File: src/rtl/pixel_pkg.sv
// Shared constants and types for the pixel word packer.
package pixel_pkg;

  localparam int BYTES_PER_PIXEL = 3;
  localparam int BYTES_PER_WORD  = 2;
  localparam int ACC_BYTES       = 4;
  localparam int ACC_CNT_W       = 3;

  // Byte lanes inside a packed {R,G,B} pixel.
  localparam int R_MSB = 23;
  localparam int R_LSB = 16;
  localparam int G_MSB = 15;
  localparam int G_LSB = 8;
  localparam int B_MSB = 7;
  localparam int B_LSB = 0;

  typedef logic [23:0]              pixel_t;
  typedef logic [8*ACC_BYTES-1:0]   acc_t;
  typedef logic [ACC_CNT_W-1:0]     acc_cnt_t;

  // Number of bytes leaving the accumulator for a given take/drop request.
  function automatic acc_cnt_t bytes_removed(input logic take3, input logic drop1);
    acc_cnt_t n;
    n = (take3 ? 3'd3 : 3'd0) + (drop1 ? 3'd1 : 3'd0);
    return n;
  endfunction

endpackage

File: src/rtl/pixel_byte_accum.sv
// Four-byte shift accumulator. Byte 0 (oldest) sits in the top lane; unused
// lanes are always zero so a new word can be OR-ed in behind the kept bytes.
module pixel_byte_accum
  import pixel_pkg::*;
(
  input  logic        clk,
  input  logic        reset,
  input  logic        i_clear,
  input  logic        i_push2,
  input  logic [15:0] i_word,
  input  logic        i_take3,
  input  logic        i_drop1,
  output pixel_t      o_head,
  output acc_cnt_t    o_count
);

  acc_t     r_data;
  acc_cnt_t r_count;

  acc_cnt_t w_removed;
  acc_cnt_t w_kept;
  acc_cnt_t w_next_count;
  acc_t     w_shifted;
  acc_t     w_inserted;
  acc_t     w_next_data;

  // Remove consumed bytes from the head, then append the returning word behind the survivors.
  always_comb begin
    w_removed = bytes_removed(i_take3, i_drop1);
    w_kept    = r_count - w_removed;
    w_shifted = r_data << {w_removed, 3'b000};
    if (i_push2) begin
      w_inserted   = {i_word, 16'h0000} >> {w_kept, 3'b000};
      w_next_count = w_kept + 3'd2;
    end else begin
      w_inserted   = 32'h0000_0000;
      w_next_count = w_kept;
    end
    w_next_data = w_shifted | w_inserted;
  end

  // Accumulator storage; clear has priority over any push in the same cycle.
  always_ff @(posedge clk) begin
    if (reset || i_clear) begin
      r_data  <= 32'h0000_0000;
      r_count <= 3'd0;
    end else begin
      r_data  <= w_next_data;
      r_count <= w_next_count;
    end
  end

  assign o_head  = r_data[31:8];
  assign o_count = r_count;

endmodule

File: src/rtl/pixel_word_packer.sv
// Pops 16-bit words from the pixel FIFO and presents 24-bit RGB pixels on a
// valid/pop handshake, marking pixel 0 of each frame and dropping the frame pad byte.
module pixel_word_packer
  import pixel_pkg::*;
#(
  parameter int PIXELS_PER_FRAME = 600
) (
  input  logic        clk,
  input  logic        reset,
  input  logic        fifo_empty,
  output logic        fifo_rd_en,
  input  logic [15:0] fifo_data,
  input  logic        flush,
  output logic        color_valid,
  output logic [23:0] color_out,
  output logic        color_sof,
  input  logic        color_pop
);

  localparam int              IDX_W      = (PIXELS_PER_FRAME > 1) ? $clog2(PIXELS_PER_FRAME) : 1;
  localparam logic [IDX_W-1:0] LAST_IDX  = IDX_W'(PIXELS_PER_FRAME - 1);
  localparam bit              ODD_FRAME  = ((PIXELS_PER_FRAME % 2) != 0);

  // r_inflight marks that fifo_data carries a popped word this cycle. A flush
  // or reset in that data cycle clears the accumulator with priority over the
  // append, so the in-flight word is discarded without a separate flag.
  logic             r_inflight;
  logic             r_color_valid;
  pixel_t           r_color_out;
  logic             r_color_sof;
  logic [IDX_W-1:0] r_pix_idx;

  logic     w_clear;
  logic     w_extract;
  logic     w_last;
  logic     w_drop;
  logic     w_push;
  logic [3:0] w_projected;
  pixel_t   w_acc_head;
  acc_cnt_t w_acc_count;

  pixel_byte_accum u_accum (
    .clk     (clk),
    .reset   (reset),
    .i_clear (w_clear),
    .i_push2 (w_push),
    .i_word  (fifo_data),
    .i_take3 (w_extract),
    .i_drop1 (w_drop),
    .o_head  (w_acc_head),
    .o_count (w_acc_count)
  );

  // Extract/read decisions: a read is issued only if the bytes it brings still fit.
  always_comb begin
    w_clear     = reset || flush;
    w_extract   = !w_clear && (w_acc_count >= 3'd3) && (!r_color_valid || color_pop);
    w_last      = (r_pix_idx == LAST_IDX);
    w_drop      = w_extract && w_last && ODD_FRAME;
    w_push      = r_inflight && !w_clear;
    w_projected = {1'b0, w_acc_count} + (r_inflight ? 4'd2 : 4'd0) - (w_extract ? 4'd3 : 4'd0);
    if (!fifo_empty && !w_clear && (w_projected <= 4'd2)) begin
      fifo_rd_en = 1'b1;
    end else begin
      fifo_rd_en = 1'b0;
    end
  end

  // Output register, in-flight tracking and frame pixel index.
  always_ff @(posedge clk) begin
    if (w_clear) begin
      r_inflight    <= 1'b0;
      r_color_valid <= 1'b0;
      r_color_out   <= 24'h00_0000;
      r_color_sof   <= 1'b0;
      r_pix_idx     <= '0;
    end else begin
      r_inflight <= fifo_rd_en;
      if (w_extract) begin
        r_color_out   <= w_acc_head;
        r_color_valid <= 1'b1;
        r_color_sof   <= (r_pix_idx == '0);
        r_pix_idx     <= w_last ? '0 : (r_pix_idx + IDX_W'(1));
      end else if (color_pop) begin
        r_color_valid <= 1'b0;
        r_color_sof   <= 1'b0;
      end
    end
  end

  assign color_valid = r_color_valid;
  assign color_out   = r_color_out;
  assign color_sof   = r_color_sof;

endmodule
File: config.mk
export PLATFORM = asap7
export DESIGN_NAME = pixel_word_packer
export DESIGN_NICKNAME = d
export VERILOG_FILES = /design/src/rtl/pixel_pkg.sv /design/src/rtl/pixel_byte_accum.sv /design/src/rtl/pixel_word_packer.sv
export SDC_FILE = /design/constraint.sdc
export NUM_CORES = 1
export LEC_CHECK = 0
export ABC_AREA = 1
export ABC_CLOCK_PERIOD_IN_PS = 510
export BUFFER_PORTS_ARGS = -buffer_cell BUFx3_ASAP7_75t_R
export CAP_MARGIN = 20
export CORE_MARGIN = 1
export CORE_UTILIZATION = 50
export CORNER = BC
export CTS_CLUSTER_DIAMETER = 30
export DETAILED_ROUTE_END_ITERATION = 16
export PLACE_DENSITY = 0.75
export SKIP_CTS_REPAIR_TIMING = 1
export SLEW_MARGIN = 40
export SYNTH_ARGS = -nofsm -noshare
export SYNTH_HDL_FRONTEND = slang
export SYNTH_HIERARCHICAL = 1
export SYNTH_MINIMUM_KEEP_SIZE = 0
export SYNTH_SLANG_ARGS = --single-unit
File: constraint.sdc
# times in ps, capacitances in fF
create_clock -name clk -period 510 [get_ports clk]
set_input_delay 102 -clock clk [delete_from_list [all_inputs] [get_ports clk]]
set_output_delay 102 -clock clk [all_outputs]
set_load 0.5 [all_outputs]
==> impl_metrics.py <==
metrics = {
    "detailed_routing": {
        "wl_per_cell_microns": 1.55,
        "drt_iter0_markers": 102,
        "drt-total-wl_microns": 972,
        "route.vias.total": 3906,
        "drt.antenna.violating_nets": 0,
        "route.detailed.drc": 0,
        "wl_m2_microns": 438,
        "dr_wl_m3_microns": 404,
        "via_per_inst": 6.24,
        "top_layer": "M5",
        "drt_first_pass_iters": 3,
        "wl_m4_microns": 102,
    },
    "sta": {
        "min_period_ps": 385,
        "fmax_mhz": 2600,
        "period_share": 0.754,
        "rsz0062_at_grt": "no",
        "setup_viol_count_final": 0,
        "clock_skew_ps": 2.53,
        "finalSetupTns_ps": 0,
        "drv_slew": 0,
        "fin_ws_ps": 125,
        "hold_viol": 0,
        "worst_slew_pin_slew_ps": 123,
        "timing.slew.headroom": 0.617,
    },
    "min_path": {
        "min_path_cells": 2,
        "hold_class": "reg -> reg",
        "hold_end": "u_accum/r_data[4]",
        "hp-start": "u_accum/r_data[4]",
    },
    "floorplanning": {
        "die_w_microns": 13.1,
        "start_util": 0.515,
        "ios": 48,
        "core_sq_um": 120,
        "core.rowCount": 40,
        "die_h_microns": 13.1,
        "dieArea_sq_um": 172,
    },
    "critical_path": {
        "start_kind": "input port",
        "critical_path.max_fanout": 13,
        "critPathTopFamily": "simple AND/OR/NAND/NOR gates",
        "r2r_setup_slack_ps": 158,
        "cp_data_arrival_time_ps": 416,
        "critPathBufInv": 5,
        "crit_top_cell": "INVx1",
        "slowest_stage": "FAx1",
        "max_stage_delay_ps": 58,
        "crit_type": "in -> reg",
        "worstPathCellList": "BUFx3, INVx2, NAND2x2, NOR3x2, INVx1, NOR2x1, INVx1, FAx1, INVx1, NAND2x1, NOR2x2, OAI21x1, AOI21x1",
        "crit_start": "reset",
        "critical_path_required_ps": 542,
        "reg2reg_depth": 13,
        "cp-end-kind": "flip-flop",
        "timing.rr.end": "u_accum/r_data[16]",
        "timing.rr.start": "u_accum/o_count[0]",
    },
    "power": {
        "share_seq_of_total_power": 0.474,
        "power.share.combinational": 0.130,
        "swShare": 0.247,
        "clkPwrFrac": 0.397,
        "p_per_area_nw_per_um2": 6810,
        "peakVddDrop_uv": 3820,
        "power.leakage_uw": 0.0418,
        "intPower_uw": 342,
        "power_switching_uw": 112,
    },
    "synth": {
        "post_synth.cell_area_avg_sq_um": 0.118,
        "yosysWarnings": 33,
        "yosys.area.top_type": "DFFHQNx1",
        "synthFlopType": "DFFHQNx1",
        "yosysSeqAreaShare": 0.341,
        "synth_top_area_frac": 0.341,
        "synth_cells": 524,
        "async_reset_ff_frac": 0,
        "ys_ff_latch": 72,
        "synthesis.area_sq_um": 61.6,
        "synth_area_leaders": "DFFHQNx1, OAI21x1, AOI21x1",
        "yosysUniqueCellTypes": 35,
    },
    "placement": {
        "place_congestion": 0.525,
        "io_buffer_count": 47,
        "detailed_place_hpwl_microns": 748,
        "post-place-ws_ps": 81.7,
    },
    "global_routing": {
        "grt_pass1_vias": 3564,
        "grt_usage": 0.0727,
        "grt_max_degree": 38,
        "grt_pass1_wl_microns": 1600,
        "gr-total-overflow": 0,
    },
    "finish": {
        "area_delta_synth_final_pct": 8.18,
        "nets": 564,
        "insertedDiodeCount": 0,
        "layout_commonest_cell": "INVx1",
        "drive_above_1_share": 0.264,
        "nFillCells": 658,
        "final_cell_mix": "INVx1, DFFHQNx1, BUFx3",
    },
    "clock_network": {
        "clk_pin_slew_worst_paths_ps": 16,
        "clk_latency_ps": 47,
        "ctsLongestPathBuffers": 2,
        "htreeDepth": 3,
        "cts_root_buffer": "BUFx4",
        "cts_tree": "built",
        "cts_sinks": 72,
        "numCtsBuffers": 9,
    },
    "status": {
        "outcome": "complete, no violations",
    },
    "run": {
        "drv_cap": 0,
    },
}
## flip-flops by register name (all words and copies together) (netlist names)
name             flops
color_sof            1
u_accum/r_data      32
color_out           24
u_accum/o_count      3
r_pix_idx           10
r_inflight           1
color_valid          1
## logic make-up after synthesis
| family | count (synthesis) | synth area share |
|---|---|---|
| AO/OA/AOI/OAI | 150 | 0.272 |
| AND/OR/NAND/NOR | 148 | 0.231 |
| adder cells (fa/ha/maj) | 2 | 0.00544 |
| other | 1 | 0.000710 |
| flip-flops | 72 | 0.341 |
| XOR/XNOR | 5 | 0.0132 |
| buffers and inverters | 146 | 0.137 |
## synthesized netlist by cell type (2+ instances only)
cell type and n:
AND2x2 14, AND3x1 30, AND4x1 3, AO21x1 16
AO21x2 19, AOI21x1 39, AOI22x1 9, BUFx2 36
BUFx3 5, BUFx6f 5, DFFHQNx1 72, INVx1 95
INVx2 4, NAND2x1 39, NAND2x2 2, NAND3x1 3
NOR2x1 39, NOR2x2 8, NOR3x1 2, OA21x2 21
OAI21x1 45, OR3x1 3, XNOR2x2 2, XOR2x2 2
## worst max path at each step
stage	slack (ps)	depth (start not counted)	endpoint
2_1_floorplan	82	14	u_accum/o_count[2]
3_3_place_gp	87	13	u_accum/r_data[11]
3_5_place_dp	82	13	u_accum/r_data[10]
4_1_cts	128	13	u_accum/r_data[4]
5_1_grt	113	13	u_accum/r_data[13]
6_report	125	13	u_accum/r_data[1]
## worst reg2reg max path, stage by stage, from the launching register on
cell      delay (ps)
DFFHQNx1          40
INVx1             17
AOI21x1           22
NOR3x2            26
INVx1             15
NOR2x1            38
INVx1             21
FAx1              30
XNOR2x2           30
NOR2x1            14
NOR2x2            16
NOR2x2            36
OAI21x1           23
AOI21x1           12
## routing by layer
metal | GRT usage | vias to the layer above
M7 | 0 | -
M6 | 0 | 0
M5 | 0.0257 | 0
M4 | 0.0204 | 26
M3 | 0.119 | 174
M2 | 0.196 | 2042
M1 | - | 1664
## stage by stage
step / cells / util / power, uW / instance area [sq um] / hold slack [ps]
after global placement: 611 / 0.540 / 281 / 64.5 / 45.2
after CTS: 626 / 0.558 / 455 / 66.7 / 46.1
final: 626 / 0.558 / 454 / 66.7 / 45.8
after floorplan: 526 / - / 276 / 61.7 / 43.5
after global routing: 626 / 0.558 / 464 / 66.7 / 48.6
after detailed placement: 611 / 0.540 / 281 / 64.5 / 45.6
## power by group through the flow
stage,Combinational (uW),Sequential [uW],Clock (uW)
after global routing,61.8,215,188
after CTS,58.9,215,181
after detailed placement,58.8,223,0
final,58.8,215,180
after floorplan,53.2,223,0
after global placement,58.3,223,0
## area by class of cell
cell class | instances | area [sq um] | area share
clock buffers | 15 | 2.13 | 0.0319
inverters | 99 | 4.39 | 0.0658
multi-input cells | 305 | 32.1 | 0.482
flip-flops and latches | 72 | 21.0 | 0.315
well taps | 80 | 2.33 | 0.0350
tie cells | 3 | 0.131 | 0.00197
repair buffers | 52 | 4.55 | 0.0682
Note: power is estimated with default switching activity, not from simulation.
